<file path="src/rtl/shift_add_mult_ctrl.sv">
// shift_add_mult_ctrl
//   Unsigned NxN multiplier sequencer that time-shares one external 2N-bit
//   combinational adder. It handles one partial product per clock, and the
//   latency is fixed at N RUN cycles plus one DONE cycle.
// Ports
//   clk, rst        clock (rising edge), asynchronous active-high reset
//   start, abort    start is accepted only while ready=1; abort cancels a RUN
//   a, b            multiplicand / multiplier, sampled on the accepting edge
//   add_sum         result from the shared adder (add_a + add_b)
//   add_a, add_b    adder operands: accumulator and gated shifted multiplicand
//   ready           high in IDLE only
//   done            one-cycle pulse when product becomes valid
//   product         registered 2N-bit result, held until the next accepted op
module shift_add_mult_ctrl #(
    parameter int N = 8
) (
    input  logic           clk,
    input  logic           rst,
    input  logic           start,
    input  logic           abort,
    input  logic [N-1:0]   a,
    input  logic [N-1:0]   b,
    input  logic [2*N-1:0] add_sum,
    output logic [2*N-1:0] add_a,
    output logic [2*N-1:0] add_b,
    output logic           ready,
    output logic           done,
    output logic [2*N-1:0] product
);

    localparam int CW = $clog2(N) + 1;

    typedef enum logic [1:0] {IDLE, RUN, DONE} state_t;

    state_t          state_q, state_d;
    logic [2*N-1:0]  acc, mcand;
    logic [N-1:0]    mplier;
    logic [CW-1:0]   cnt;
    logic            last;

    assign last = (cnt == CW'(N - 1));

    always_ff @(posedge clk or posedge rst) begin
        if (rst) state_q <= IDLE;
        else     state_q <= state_d;
    end

    always_comb begin
        state_d = state_q;
        ready   = 1'b0;
        done    = 1'b0;
        add_a   = '0;
        add_b   = '0;
        case (state_q)
            IDLE: begin
                ready = 1'b1;
                // start has priority over abort here: abort is only
                // meaningful once an operation is running.
                if (start) state_d = RUN;
            end
            RUN: begin
                add_a = acc;
                add_b = mplier[0] ? mcand : '0;
                if (abort)     state_d = IDLE;
                else if (last) state_d = DONE;
            end
            DONE: begin
                done    = 1'b1;
                state_d = IDLE;
            end
            default: state_d = IDLE;
        endcase
    end

    always_ff @(posedge clk or posedge rst) begin
        if (rst) begin
            acc     <= '0;
            mcand   <= '0;
            mplier  <= '0;
            cnt     <= '0;
            product <= '0;
        end else begin
            case (state_q)
                IDLE: begin
                    if (start) begin
                        mcand  <= {{N{1'b0}}, a};
                        mplier <= b;
                        acc    <= '0;
                        cnt    <= '0;
                    end
                end
                RUN: begin
                    // On an abort the datapath is frozen and product keeps
                    // its previous value.
                    if (!abort) begin
                        acc    <= add_sum;
                        mcand  <= mcand << 1;
                        mplier <= mplier >> 1;
                        cnt    <= cnt + 1'b1;
                        // add_sum on the last edge is the final accumulator,
                        // so product is valid on entry to DONE.
                        if (last) product <= add_sum;
                    end
                end
                default: ;
            endcase
        end
    end

endmodule
</file>
<file path="config.mk">
export PLATFORM = ihp-sg13g2
export DESIGN_NAME = shift_add_mult_ctrl
export DESIGN_NICKNAME = d
export VERILOG_FILES = /design/src/rtl/shift_add_mult_ctrl.sv
export SDC_FILE = /design/constraint.sdc
export NUM_CORES = 1
export LEC_CHECK = 0
export BUFFER_PORTS_ARGS = -buffer_cell sg13g2_buf_1
export CAP_MARGIN = 40
export CORE_AREA = 18 18 143 146
export DETAILED_ROUTE_END_ITERATION = 12
export DIE_AREA = 0 0 161 164
export HOLD_SLACK_MARGIN = 0.05
export REMOVE_ABC_BUFFERS = 1
export SETUP_SLACK_MARGIN = 0.5
export SYNTH_ARGS = -nofsm -noshare
export SYNTH_HDL_FRONTEND = slang
export SYNTH_SLANG_ARGS = --single-unit
</file>
<file path="constraint.sdc">
create_clock -name clk -period 2.1 [get_ports clk]
set_input_delay 0.21 -clock clk [delete_from_list [all_inputs] [get_ports clk]]
set_output_delay 0.21 -clock clk [all_outputs]
set_load 0.1 [all_outputs]
</file>
<file path="ihp-sg13g2_excerpts/config.mk">
# Some lines of ihp-sg13g2/config.mk
# The design's config.mk overrides what is set with ?=.
export DONT_USE_CELLS += \
sg13g2_lgcp_1 \
sg13g2_sighold \
sg13g2_slgcp_1 \
sg13g2_dfrbp_2
export IO_PLACER_V ?= Metal2
export IO_PLACER_H ?= Metal3
export CORE_MARGIN ?= 17.5
export PLACE_DENSITY ?= 0.65
export MIN_ROUTING_LAYER    ?= Metal2
export MAX_ROUTING_LAYER    ?= Metal5
</file>
<file path="ihp-sg13g2_excerpts/tech.lef">
# Some lines of ihp-sg13g2/lef/sg13g2_tech.lef
LAYER Metal2
  TYPE ROUTING ;
  DIRECTION VERTICAL ;
  PITCH 0.48 ;
  WIDTH 0.20 ;
END Metal2
LAYER Metal3
  TYPE ROUTING ;
  DIRECTION HORIZONTAL ;
  PITCH 0.42 ;
  WIDTH 0.20 ;
END Metal3
LAYER Metal4
  TYPE ROUTING ;
  DIRECTION VERTICAL ;
  PITCH 0.48 ;
  WIDTH 0.20 ;
END Metal4
LAYER Metal5
  TYPE ROUTING ;
  DIRECTION HORIZONTAL ;
  PITCH 0.42 ;
  WIDTH 0.20 ;
END Metal5
# Some lines of ihp-sg13g2/lef/sg13g2_stdcell.lef
SITE CoreSite
  CLASS CORE ;
  SIZE 0.48 BY 3.78 ;
END CoreSite
</file>
<file path="ihp-sg13g2_excerpts/setRC.tcl">
# Some lines of ihp-sg13g2/setRC.tcl
# Resistance in kohm and capacitance in pF, per um of wire. Final timing uses extracted values instead.
set_layer_rc -layer Metal2 -resistance 2.53519E-03 -capacitance 1.69121E-04
set_layer_rc -layer Metal3 -resistance 1.54329E-03 -capacitance 1.82832E-04
set_layer_rc -layer Metal4 -resistance 6.31424E-04 -capacitance 1.66454E-04
set_layer_rc -layer Metal5 -resistance 6.84051E-04 -capacitance 8.57431E-05
set_wire_rc -signal -resistance 2.07259E-03 -capacitance 1.73072E-04
set_wire_rc -clock -resistance 2.48603E-03 -capacitance 1.44812E-04
</file>
<file path="ihp-sg13g2_excerpts/cells.lib">
/* Excerpt of the cell library that the flow read, with its values unchanged. Cells: for some kinds
   of gate, the type with the most total area after synthesis (run 1). Some cells of the worst setup
   path after synthesis (run 1) are included. Some of that path's arcs have their delay table, with
   only the index points near the path's slews and loads. Other cells, attributes and tables are
   omitted. */
/* ihp-sg13g2/lib/sg13g2_stdcell_typ_1p20V_25C.lib */
library (sg13g2_stdcell_typ_1p20V_25C) {
  delay_model : table_lookup;
  capacitive_load_unit (1,pf);
  leakage_power_unit : "1pW";
  time_unit : "1ns";
  voltage_unit : "1V";
  nom_temperature : 25;
  nom_voltage : 1.2;
  operating_conditions (sg13g2_stdcell_typ_1p20V_25C) {
    process : 1;
    temperature : 25;
    voltage : 1.2;
  }
  lu_table_template (TIMING_DELAY_7x7ds1) {
    variable_1 : input_net_transition;
    variable_2 : total_output_net_capacitance;
  }
  cell (sg13g2_and2_1) {
    area : 9.072;
    cell_leakage_power : 137.61;
    pin (X) {
      direction : "output";
      function : "(A*B)";
    }
    pin (A) {
      direction : "input";
      capacitance : 0.00254256;
    }
    pin (B) {
      direction : "input";
      capacitance : 0.00253612;
    }
  }
  cell (sg13g2_buf_1) {
    area : 7.2576;
    pin (X) {
      direction : "output";
      function : "A";
      timing () {
        related_pin : "A";
        timing_sense : positive_unate;
        timing_type : combinational;
        cell_fall (TIMING_DELAY_7x7ds1) {
          index_1 ("0.0186, 0.0966");
          index_2 ("0.0234, 0.039");
          values ( \
            "0.107891, 0.142774", \
            "0.142136, 0.177085" \
          );
        }
      }
    }
    pin (A) {
      direction : "input";
      capacitance : 0.00226339;
    }
  }
  cell (sg13g2_dfrbpq_1) {
    area : 48.9888;
    cell_leakage_power : 510.516;
    pin (Q) {
      direction : "output";
      function : "IQ";
      timing () {
        related_pin : "CLK";
        timing_sense : non_unate;
        timing_type : rising_edge;
        cell_fall (TIMING_DELAY_7x7ds1) {
          index_1 ("0.0186, 0.0966, 0.174");
          index_2 ("0.0234, 0.039, 0.0648");
          values ( \
            "0.209118, 0.243731, 0.300859", \
            "0.246853, 0.281603, 0.338701", \
            "0.272107, 0.306819, 0.363899" \
          );
        }
      }
    }
    pin (CLK) {
      direction : "input";
      capacitance : 0.00276968;
    }
    pin (D) {
      direction : "input";
      capacitance : 0.00141962;
    }
    pin (RESET_B) {
      direction : "input";
      capacitance : 0.00508666;
    }
    ff (IQ,IQN) {
      clear : "RESET_B'";
      clocked_on : "CLK";
      next_state : "D";
    }
  }
  cell (sg13g2_mux2_1) {
    area : 18.144;
    cell_leakage_power : 246.339;
    pin (X) {
      direction : "output";
      function : "(!S*A0)+(S*A1)";
    }
    pin (A0) {
      direction : "input";
      capacitance : 0.00278055;
    }
    pin (A1) {
      direction : "input";
      capacitance : 0.00288461;
    }
    pin (S) {
      direction : "input";
      capacitance : 0.00505031;
    }
  }
  cell (sg13g2_nand2b_2) {
    area : 14.5152;
    pin (Y) {
      direction : "output";
      function : "!(!A_N*B)";
      timing () {
        related_pin : "A_N";
        timing_sense : positive_unate;
        timing_type : combinational;
        cell_fall (TIMING_DELAY_7x7ds1) {
          index_1 ("0.0186, 0.0966");
          index_2 ("0.001, 0.0468, 0.078");
          values ( \
            "0.0842136, 0.188233, 0.254974", \
            "0.122387, 0.226631, 0.293458" \
          );
        }
      }
    }
    pin (A_N) {
      direction : "input";
      capacitance : 0.00219968;
    }
    pin (B) {
      direction : "input";
      capacitance : 0.00561566;
    }
  }
  cell (sg13g2_nor2_1) {
    area : 7.2576;
    pin (Y) {
      direction : "output";
      function : "!(A+B)";
      timing () {
        related_pin : "B";
        timing_sense : negative_unate;
        timing_type : combinational;
        cell_rise (TIMING_DELAY_7x7ds1) {
          index_1 ("0.0186, 0.0966");
          index_2 ("0.039, 0.0648, 0.108, 0.18");
          values ( \
            "0.257977, 0.406183, 0.654438, 1.06774", \
            "0.293381, 0.442158, 0.690831, 1.10461" \
          );
        }
      }
    }
    pin (A) {
      direction : "input";
      capacitance : 0.00304068;
    }
    pin (B) {
      direction : "input";
      capacitance : 0.00291906;
    }
  }
}
</file>
Yosys cells after proc, flatten, opt, wreduce, memory -nomap -nowiden
Cells that the tools add are included.
- bits in registers: 62
- input bits: 36
- word-level logic and storage cells: 40
- add/sub/neg operators: 1
- equality and inequality tests: 6
- muxes and demuxes: 21
- bitwise gates (word level): 1
- reduce and logical (&&, ||, !) cells: 5
- operators by type and width (operator ; number):
    two-way mux 16 bit ; 7
    case mux 16 bit (2 select lines) ; 2
    two-way mux 8 bit ; 2
    case mux 8 bit (2 select lines) ; 1
    two-way mux 4 bit ; 2
    case mux 4 bit (2 select lines) ; 1
    two-way mux 2 bit ; 3
    AND reduction 3 bit ; 2
    adder 4 x 1 -> 4 bit, second input constant ; 1
    == test 4 x 3 -> 1 bit, second input constant ; 1
    inequality test 2 bit, second input constant ; 2
    case mux 2 bit (2 select lines) ; 1
    inequality test 3 bit, second input constant ; 1
    == test 2 x 1 -> 1 bit, second input constant ; 1
    == test 2 bit, second input constant ; 1
    zero test 2 bit ; 1
    two-way mux 1 bit ; 2
    AND reduction 2 bit ; 1
    nonzero test 2 bit ; 1
    NOT 1 bit ; 1

Longest topological paths before layout
Gate-level depths: netlist (run 1).
- word-level depth: 4
- depth in mapped cells: 7

Least setup slack after synthesis (run 1)
OpenSTA, ideal clock, no wires.
- path type: reg2out
- start: register state_q[1]
- end: output port add_a[11]
- arrival: 1.317 ns
- setup slack: 0.573 ns
- cell stages (with the launch flop): 6
- path buffers: 3
- path through: dfrbpq_1 nand2b_2 buf_4 buf_1 buf_1 nor2_1
- longest elaborated chain between the ends: 2
- ends and longest elaborated chain (element ; line ; RTL):
    start: declaration ; 35 ; state_t state_q, state_d;
    start signal: assignment ; 45 ; else state_q <= state_d;
    == test 2 x 1 -> 1 bit ; 54 ; case (state_q)
    two-way mux 16 bit ; 54 ;
    end: declaration ; 24 ; output logic [2*N-1:0] add_a,
Every way passes these cells.

Worst setup path after layout (run 1)
- start: register state_q[0]
- end: output port add_a[9]
Same word-level chain as after synthesis.

The excerpt's cells in the synthesized netlist (run 1)
- cells by type (cell type ; number ; area of all instances (um^2)):
    dfrbpq_1 ; 62 ; 3037.3
    mux2_1 ; 52 ; 943.5
    and2_1 ; 25 ; 226.8
    nor2_1 ; 18 ; 130.6
    buf_1 ; 6 ; 43.5
    nand2b_2 ; 1 ; 14.5
    types not in the excerpt (15) ; 93 ; 939.9
    total ; 257 ; 5336.2

Cell delays on the worst setup path before layout (run 1)
OpenSTA, ideal clock, no wires.
- path type: reg2out
- clock arrival at the launching flip-flop: 0.0000 ns
- arc by arc (cell type ; pins ; transitions ; input slew (ns) ; fanout ; output load (pF) ; cell delay (ns) ; arrival at the output (ns)):
    dfrbpq_1 ; CLK->Q ; rise->fall ; 0.0000 ; 8 ; 0.0239 ; 0.2013 ; 0.2013
    nand2b_2 ; A_N->Y ; fall->fall ; 0.0803 ; 1 ; 0.0036 ; 0.1202 ; 0.3215
    buf_4 ; A->X ; fall->fall ; 0.0284 ; 6 ; 0.0221 ; 0.0818 ; 0.4033
    buf_1 ; A->X ; fall->fall ; 0.0320 ; 10 ; 0.0262 ; 0.1200 ; 0.5232
    buf_1 ; A->X ; fall->fall ; 0.0882 ; 10 ; 0.0284 ; 0.1498 ; 0.6730
    nor2_1 ; B->Y ; fall->rise ; 0.0953 ; 1 ; 0.1000 ; 0.6442 ; 1.3172
- arrival: 1.3172 ns
- required time: 1.8900 ns
- setup slack: 0.5728 ns

==> qor.yml, run 1 <==
clock_tree:
  clock_latency_ns: 0.33
  clkTransAtPathRegs_ns: 0.03
  cts_max_level: 4
  cts.sinks: 62
  cts_buffers: 17
  cts_buffer_depth: 2
  cts_tree: "built"
  cts_root_buf: "buf_4"
global_routing:
  grt_max_degree: 17
  grt-ovfl-total: 0
  grt_pass1_vias: 2349
  track_usage_pct: 5.59
  grt_pass1_wl_um: 16100
  grt_antenna_before_repair: 0
die:
  fp.dieW_um: 161
  rows: 33
  ios: 86
  core_area_um2: 15500
  nWellTaps: 0
  die_h_um: 164
  dieArea_um2: 26400
  start_util_pct: 34.4
sta:
  tightest_slew_ns: 0.431
  setup_viol: 0
  hold_violations: 0
  period_minus_slack_ns: 1.46
  drv_fanout: 1
  drv_slew: 0
  timing.fmax_mhz: 685
  rsz0062_at_grt: "false"
  fin_setup_tns_ns: 0
  skew_ns: 0.00211
  timing.hold.ws_ns: 0.0631
  max_slew_margin_pct: 82.8
  finalCritPeriodShare_pct: 69.5
routing:
  avgViaCountPerCell: 5.53
  drt_pre_antenna_iters: 4
  route.metal3.wl_um: 4840
  ant_nets: 0
  initialDrtViolationCount: 93
  metal4_length_um: 87
  metal2_length_um: 5580
  vias: 2117
  post_drt_wl_per_cell_um: 27.4
  drc: 0
  routed_wl_um: 10500
synthesis:
  synth_area_um2: 5340
  postSynthAreaPerCell_um2: 20.8
  yosysTopAreaCell: "dfrbpq_1"
  ys_types: 21
  synth_seq_area_share_pct: 56.9
  synth_top_area_share_pct: 56.9
  ys_warn_count: 1
  yosys-top-cells-area: "dfrbpq_1, mux2_1, and2_1"
  synth_seq_cells: 62
  postSynthCellCount: 257
cells_and_area:
  most-common-layout-cells: "buf_1, dfrbpq_1, mux2_1"
  fillers: 947
  drive_above_1_share_pct: 14.9
  nets: 419
  area_delta_synth_final_pct: 24.8
  diodes: 0
  regArea_um2: 3040
  final_common_cell: "buf_1"
  layoutNonFillerInstCount: 383
  multi_input_area_um2: 1930
critical_path:
  worstPathRequired_ns: 1.89
  startpoint_type: "register"
  critical_path_arrival_ns: 1.25
  path_class: "register to primary output"
  crit_fanout: 8
  critPathCaptureType: "primary output"
placement:
  place_hpwl_um: 8190
  portBuffers: 85
  dp_cells: 357
  gp_congestion: 0.518
min_path:
  hold_class: "input pin to register"
flow_run:
  drv_cap: 0
pwr:
  ir_drop_v: 0.00485
  p_leak_nw: 594
  powerDensity_nw_per_um2: 591
outcome:
  status: "complete, but fails checks"
  failed_checks: "fanout limit"
## final timing paths
check                       startpoint    endpoint  slack (ns)  cells after the start
max reg2reg                 state_q[0]      acc[4]        0.77                      6
max                         state_q[0]    add_a[9]        0.64                      5
max in group asynchronous          rst      acc[3]        1.40                      4
min                        add_sum[15]     acc[15]        0.06                      3
min reg2reg                    acc[10]     acc[10]        0.30                      2
min in group asynchronous          rst  product[2]        0.23                      2
## state kept, by name, indices dropped and copies added (netlist names)
name / flops
acc: 16
cnt: 4
mcand: 16
mplier: 8
product: 16
state_q: 2
## power by group
group          total (W)  switching [W]  internal [W]
combinational   0.000988       0.000664      0.000324
sequential       0.00204      0.0000929       0.00195
clock           0.000906       0.000331      0.000575
total            0.00394        0.00109       0.00285
## critical path: stages (launching register included)
cell and delay, ns:
dfrbpq_1 0.18, buf_1 0.15, nand2b_2 0.12, buf_1 0.16, nor2_1 0.08, buf_2 0.23
## logic make-up after synthesis
family | count (synthesis) | share of synthesized area, %
compound gates | 27 | 5.00
buf+inv | 42 | 6.94
mux | 52 | 17.7
flops | 62 | 56.9
simple gates | 74 | 13.5
## what timing repair did
action,CTS,global route
setup endpoints to repair,23,28
setup buffers,0,1
gates resized for setup,17,9
hold buffers,1,5
gates cloned,0,0
endpoints found under the hold margin,1,5
## through the flow
stage	area [um2]	util [%]	setup WS, ns	total power [W]
6_report	6660	42.9	0.640	0.00394
5_1_grt	6660	42.9	0.503	0.00410
4_1_cts	6540	42.1	0.500	0.00396
3_5_place_dp	6080	39.2	0.762	0.00303
3_3_place_gp	6080	39.2	0.782	0.00301
2_1_floorplan	5100	-	0.351	0.00280
## metal layers
layer	part of all wire [%]	global-route usage [%]	vias up
Metal1	-	-	1167
Metal2	53	13.9	934
Metal3	46	9.05	16
Metal4	0.83	0	0
Metal5	0	0	-
## cells in the mapped netlist
master and count:
dfrbpq_1 62, nand3_1 3, buf_2 5, nor2b_1 2, or4_1 3, mux2_1 52, nand2_1 2, inv_1 24
nor2_1 18, nand2b_1 3, nand3b_1 16, a21oi_2 1, o21ai_1 23, buf_1 6, buf_8 2, buf_4 4
nand2b_2 1, a221oi_1 3, and2_1 25, buf_16 1, or3_1 1
## layout make-up
cell class	count	area share [%]
repair buffers	125	17.3
clock inverters	2	0.164
clock buffers	17	5.89
flip-flops and latches	62	45.7
multi-input cells	153	29.0
inverters	24	1.96
(Power assumes the default switching activity.)
==> inputs of run 2 (changes only) <==
==> constraint.sdc (replaced) <==
create_clock -name clk -period 1.5 [get_ports clk]
set_input_delay 0.15 -clock clk [delete_from_list [all_inputs] [get_ports clk]]
set_output_delay 0.15 -clock clk [all_outputs]
set_load 0.1 [all_outputs]
==> run 2 against run 1 <==
The run still ends with fanout limit unresolved. Cell count up 12%. Die area unchanged. Sequential share of layout area down 7.2 points. Non-clock buffer count up 46. Global-route usage up 0.46 points. Combinational power up 80%. Critical endpoint is now add_b[8]. Largest cell class unchanged. Highest routed layer unchanged.
==> qor.yml, run 2 (synthesis gave the netlist of run 1 again) <==
routing:
  routed_wl_um: 11600  # +11%
  drt_pre_antenna_iters: 4  # unchanged
  vias: 2309  # +9.1%
  drc: 0  # unchanged
  ant_nets: 0  # unchanged
  metal4_length_um: 172  # +98%
  initialDrtViolationCount: 89  # -4.3%
  post_drt_wl_per_cell_um: 27.1  # -1.2%
  route.metal3.wl_um: 5000  # +3.4%
  avgViaCountPerCell: 5.38  # -2.6%
  metal2_length_um: 6440  # +16%
min_path:
  hold_class: "input pin to register"
die:
  rows: 33  # unchanged
  die_h_um: 164  # unchanged
  ios: 86  # unchanged
  core_area_um2: 15500  # unchanged
  fp.dieW_um: 161  # unchanged
  dieArea_um2: 26400  # unchanged
  start_util_pct: 34.4  # unchanged
  nWellTaps: 0  # unchanged
placement:
  portBuffers: 85  # unchanged
  place_area_um2: 6420  # +5.5%
  gp_congestion: 0.525  # +1.4%
  place_hpwl_um: 8470  # +3.4%
pwr:
  seqPwrFrac_pct: 48.5  # -3.4 points
  pwr-share-comb_pct: 30.1  # +5.0 points
  p_int_w: 0.00431  # +51%
  swShare_pct: 26.9  # -0.68 points
  p_switching_w: 0.00159  # +46%
  pwr-share-clk_pct: 21.4  # -1.6 points
  powerDensity_nw_per_um2: 746  # +26%
  p_leak_nw: 555  # -6.6%
  ir_drop_v: 0.0108  # +120%
critical_path:
  critPathCaptureType: "primary output"
  startpoint_type: "register"
  worstPathRequired_ns: 1.35  # -0.54 ns
  path_class: "register to primary output"
  crit_fanout: 8  # unchanged
  critical_path_arrival_ns: 1.13  # -0.12 ns
outcome:
  status: "complete, but fails checks"
  failed_checks: "fanout limit"
sta:
  rsz0062_at_grt: "true"
  setup_viol: 0  # unchanged
  period_minus_slack_ns: 1.28
  max_slew_margin_pct: 91.0  # +8.2 points
  finalCritPeriodShare_pct: 85.1
  timing.hold.ws_ns: 0.0820  # +0.0189 ns
  hold_violations: 0  # unchanged
  drv_slew: 0  # unchanged
  drv_fanout: 1  # unchanged
  tightest_slew_ns: 0.225  # -0.207 ns
  timing.fmax_mhz: 784
  skew_ns: 0.00378  # +0.00167 ns
clock_tree:
  cts.sinks: 62  # unchanged
  cts_buffers: 17  # unchanged
  cts_max_level: 4  # unchanged
  cts_buffer_depth: 2  # unchanged
  clock_latency_ns: 0.33  # about the same
  cts_root_buf: "buf_4"
  cts_tree: "built"
  clkTransAtPathRegs_ns: 0.03  # about the same
global_routing:
  grt_max_degree: 17  # unchanged
  grt-ovfl-total: 0  # unchanged
  grt_pass1_wl_um: 17400  # +8.4%
  track_usage_pct: 6.05  # +0.46 points
  grt_pass1_vias: 2504  # +6.6%
  grt_antenna_before_repair: 0  # unchanged
cells_and_area:
  final_common_cell: "buf_1"
  stdcell_area_um2: 7910  # +19%
  drive_above_1_share_pct: 29.4  # +14 points
  diodes: 0  # unchanged
  reg_top3: "acc x16, mcand x16, product x16"
  nets: 465  # +11%
  most-common-layout-cells: "buf_1, buf_8, dfrbpq_1"
  utilization_pct: 51.0  # +8.1 points
  area_delta_synth_final_pct: 48.3
flow_run:
  drv_cap: 0  # unchanged
run 2: changes by cell type in the layout (fill, tap and decap cells not counted), moves of 2 or more:
cell	previous run	this run
buf_8	22	66
nor2_1	18	2
nor2_2	0	16
buf_1	83	68
dlygate4sd3_1	6	19
buf_2	23	26
and2_1	25	23
and2_2	0	2
run 2: through the flow:
step                      setup TNS [ns]  power (W)  std cells  worst slack [ns]
after global routing                   0    0.00615        429             0.147
after global placement                 0    0.00434        360             0.278
after floorplan                    -3.02    0.00392        239            -0.189
after CTS                              0    0.00584        410             0.213
after detailed placement               0    0.00437        360             0.212
final                                  0    0.00590        429             0.224
run 2: metal layers:
| layer | track usage [%] | part of all wire [%] | vias up |
|---|---|---|---|
| Metal2 | 15.3 | 55 | 1019 |
| Metal1 | - | - | 1262 |
| Metal5 | 0 | 0 | - |
| Metal4 | 0.0706 | 1.5 | 0 |
| Metal3 | 9.56 | 43 | 28 |
run 2: cell type report:
| class | count | area, um2 |
|---|---|---|
| Multi-Input combinational cell | 153 | 2000 |
| Inverter | 24 | 131 |
| Timing Repair Buffer | 171 | 2340 |
| Fill cell | 849 | 7600 |
| Clock buffer | 17 | 392 |
| Sequential cell | 62 | 3040 |
| Clock inverter | 2 | 10.9 |
run 2: what timing repair did:
item / in CTS / in global routing
cloned: 0 / 0
hold buffers: 19 / 0
setup endpoints to repair: 100 / 89
setup buffers: 12 / 19
resized for setup: 90 / 22
endpoints found under the hold margin: 35 / 0
pin swaps: 2 / 4
run 2: path summary, 6_finish.rpt:
check / startpoint / depth (start not counted) / slack, ns / end
max in group asynchronous: rst / 4 / 0.90 / acc[9]
worst min register to register: mplier[7] / 2 / 0.30 / mplier[7]
worst max register to register: state_q[0] / 8 / 0.37 / mplier[5]
worst min-delay path: start / 3 / 0.08 / mcand[0]
worst max-delay path: state_q[0] / 5 / 0.22 / add_b[8]
min in group asynchronous: rst / 2 / 0.17 / mcand[10]
run 2: power by group through the flow:
stage	clock, W	sequential, W	combinational [W]
3_5_place_dp	0	0.00288	0.00148
4_1_cts	0.00129	0.00286	0.00169
2_1_floorplan	0	0.00306	0.000854
6_report	0.00127	0.00286	0.00178
3_3_place_gp	0	0.00288	0.00147
5_1_grt	0.00137	0.00290	0.00187
run 2: critical path: stages (launching register included):
cell and delay [ns]:
dfrbpq_2 0.20, nor2b_2 0.12, and2_2 0.15, buf_8 0.10, and2_1 0.11, buf_8 0.11
==> inputs of run 3 (changes only) <==
--- a/config.mk
+++ b/config.mk
@@ -11,6 +11,7 @@
 export DETAILED_ROUTE_END_ITERATION = 12
 export DIE_AREA = 0 0 161 164
 export HOLD_SLACK_MARGIN = 0.05
+export PLACE_DENSITY = 0.6
 export REMOVE_ABC_BUFFERS = 1
 export SETUP_SLACK_MARGIN = 0.5
 export SYNTH_ARGS = -nofsm -noshare
==> run 3 against run 2 <==
Clock skew hardly changed. Sequential cell count stayed put. Cell count decreased by 2.1%. Register-to-register slack is essentially flat. The flow still finishes with violations (fanout limit). Hold slack better by 0.019 ns.
==> qor.yml, run 3 (synthesis gave the netlist of run 1 again) <==
global_routing:
  track_usage_pct: 5.94  # -0.11 points
  grt-ovfl-total: 0  # unchanged
  grt_pass1_wl_um: 17200  # -1.5%
  grt_max_degree: 17  # unchanged
  grt_pass1_vias: 2543  # +1.6%
  grt_antenna_before_repair: 0  # unchanged
sta:
  rsz0062_at_grt: "true"
  setup_viol: 0  # unchanged
  skew_ns: 0.00412  # +0.000340 ns
  drv_slew: 0  # unchanged
  finalCritPeriodShare_pct: 83.8  # -1.3 points
  fin_setup_tns_ns: 0  # unchanged
  tightest_slew_ns: 0.222  # -0.00305 ns
  hold_violations: 0  # unchanged
  postLayoutSetupSlackWorst_ns: 0.244  # +0.0196 ns
  max_slew_margin_pct: 91.2  # +0.12 points
  timing.fmax_mhz: 796  # +1.6%
  timing.hold.ws_ns: 0.101  # +0.0194 ns
  period_minus_slack_ns: 1.26  # -0.0196 ns
  drv_fanout: 1  # unchanged
placement:
  portBuffers: 85  # unchanged
  place_hpwl_um: 8190  # -3.3%
  place_area_um2: 6410  # about the same
  place_ws_ns: 0.184  # -0.0274 ns
  gp_congestion: 0.529  # +0.65%
clock_tree:
  cts_max_level: 4  # unchanged
  cts_tree: "built"
  cts.sinks: 62  # unchanged
  cts_buffer_depth: 2  # unchanged
  cts_buffers: 17  # unchanged
  clock_latency_ns: 0.33  # about the same
  clkTransAtPathRegs_ns: 0.03  # about the same
  cts_root_buf: "buf_4"
routing:
  routed_wl_um: 11100  # -4.8%
  post_drt_wl_per_cell_um: 26.3  # -2.8%
  avgViaCountPerCell: 5.40  # +0.28%
  drc: 0  # unchanged
  top_layer_used: "Metal4"
  route.metal3.wl_um: 5150  # +3.1%
  vias: 2267  # -1.8%
  metal4_length_um: 133  # -23%
  ant_nets: 0  # unchanged
  drt_pre_antenna_iters: 4  # unchanged
  initialDrtViolationCount: 68  # -24%
  metal2_length_um: 5770  # -10%
critical_path:
  worstPathCellList: "nor2b_2 -> and2_2 -> buf_2 -> and2_1 -> buf_8"
  critical_path.max_stage_delay_ns: 0.19  # about the same
  worstPathRequired_ns: 1.35  # about the same
  rr_startpoint: "state_q[0]"
  startpoint_type: "register"
  critPathSlowestCell: "dfrbpq_2"
  rr_worst_depth: 7  # -1
  crit_fanout: 4  # -4
  critical_path_arrival_ns: 1.11  # -0.02 ns
  reg2reg_slack_ns: 0.36  # about the same
  critPathCaptureType: "primary output"
  path_class: "register to primary output"
  rr_endpoint: "product[13]"
die:
  fp.dieW_um: 161  # unchanged
  rows: 33  # unchanged
  die_h_um: 164  # unchanged
  nWellTaps: 0  # unchanged
  core_area_um2: 15500  # unchanged
  dieArea_um2: 26400  # unchanged
  ios: 86  # unchanged
  start_util_pct: 34.4  # unchanged
cells_and_area:
  final_common_cell: "buf_1"
  area_delta_synth_final_pct: 46.2
  nets: 456  # -1.9%
  reg_top3: "acc x16, mcand x16, product x16"
  stdcell_area_um2: 7800  # -1.4%
  diodes: 0  # unchanged
  drive_above_1_share_pct: 28.8  # -0.56 points
  most-common-layout-cells: "buf_1, buf_8, dfrbpq_1"
pwr:
  pwr-share-clk_pct: 21.7  # +0.3 points
  p_switching_w: 0.00158  # -0.68%
  p_leak_nw: 560  # +0.86%
  swShare_pct: 27.0  # +0.085 points
  ir_drop_v: 0.00617  # -43%
  pwr-share-comb_pct: 29.4  # -0.7 points
  p_int_w: 0.00427  # -1.1%
  fin_total_pwr_w: 0.00585  # -1.0%
  powerDensity_nw_per_um2: 749  # +0.41%
  seqPwrFrac_pct: 48.9  # +0.4 points
outcome:
  failed_checks: "fanout limit"
  status: "complete, but fails checks"
min_path:
  hold_class: "input pin to register"
  whs_path_depth: 3  # unchanged
  hold_end: "mplier[0]"
  hold_path_startpoint: "b[0]"
flow_run:
  drv_cap: 0  # unchanged
run 3: cell types whose count changed in the layout (fill, tap and decap cells not counted), sizes merged:
| cell | before | now |
|---|---|---|
| buf | 169 | 160 |
run 3: critical path, delay by kind of cell, from the launching register on:
family	cells	cell delay, ns
buf+inv	2	0.21
flops	1	0.19
simple gates	3	0.38
run 3: how the worst max path moves through the flow:
stage / start / to / slack, ns / cells past startpoint
after global routing: state_q[0] / add_b[5] / 0.15 / 5
after CTS: state_q[0] / add_b[3] / 0.21 / 5
after global placement: state_q[1] / acc[11] / 0.25 / 6
after floorplan: state_q[0] / add_b[0] / -0.19 / 3
after detailed placement: state_q[1] / acc[3] / 0.18 / 6
final: state_q[0] / add_b[3] / 0.24 / 5
run 3: power groups by stage:
stage          combinational (W)  sequential [W]  clock (W)
3_5_place_dp             0.00149         0.00288          0
2_1_floorplan           0.000854         0.00306          0
4_1_cts                  0.00169         0.00286    0.00129
3_3_place_gp             0.00148         0.00287          0
5_1_grt                  0.00181         0.00290    0.00136
6_report                 0.00172         0.00286    0.00127
run 3: per-layer routing:
layer	GRT usage, %	vias up
Metal2	14.2	1006
Metal1	-	1242
Metal5	0	-
Metal3	10.0	19
Metal4	0	0
run 3: final cells by class:
cell class | instances | area [um2]
Fill cell | 852 | 7710
Clock buffer | 17 | 392
Timing Repair Buffer | 162 | 2220
Sequential cell | 62 | 3040
Inverter | 24 | 131
Clock inverter | 2 | 10.9
Multi-Input combinational cell | 153 | 2010
run 3: per-stage QoR:
stage	cells	util, %
global route	420	50.3
detailed placement	360	41.3
CTS	409	49.2
floorplan	239	-
finish	420	50.3
global placement	360	41.3
run 3: repair_timing:
| action | CTS | global route |
|---|---|---|
| gates cloned | 0 | 0 |
| pin swaps | 4 | 4 |
| setup endpoints to repair | 111 | 84 |
| setup buffers | 11 | 11 |
| hold buffers | 19 | 0 |
| gates resized for setup | 92 | 14 |
| hold endpoints to repair | 35 | 0 |
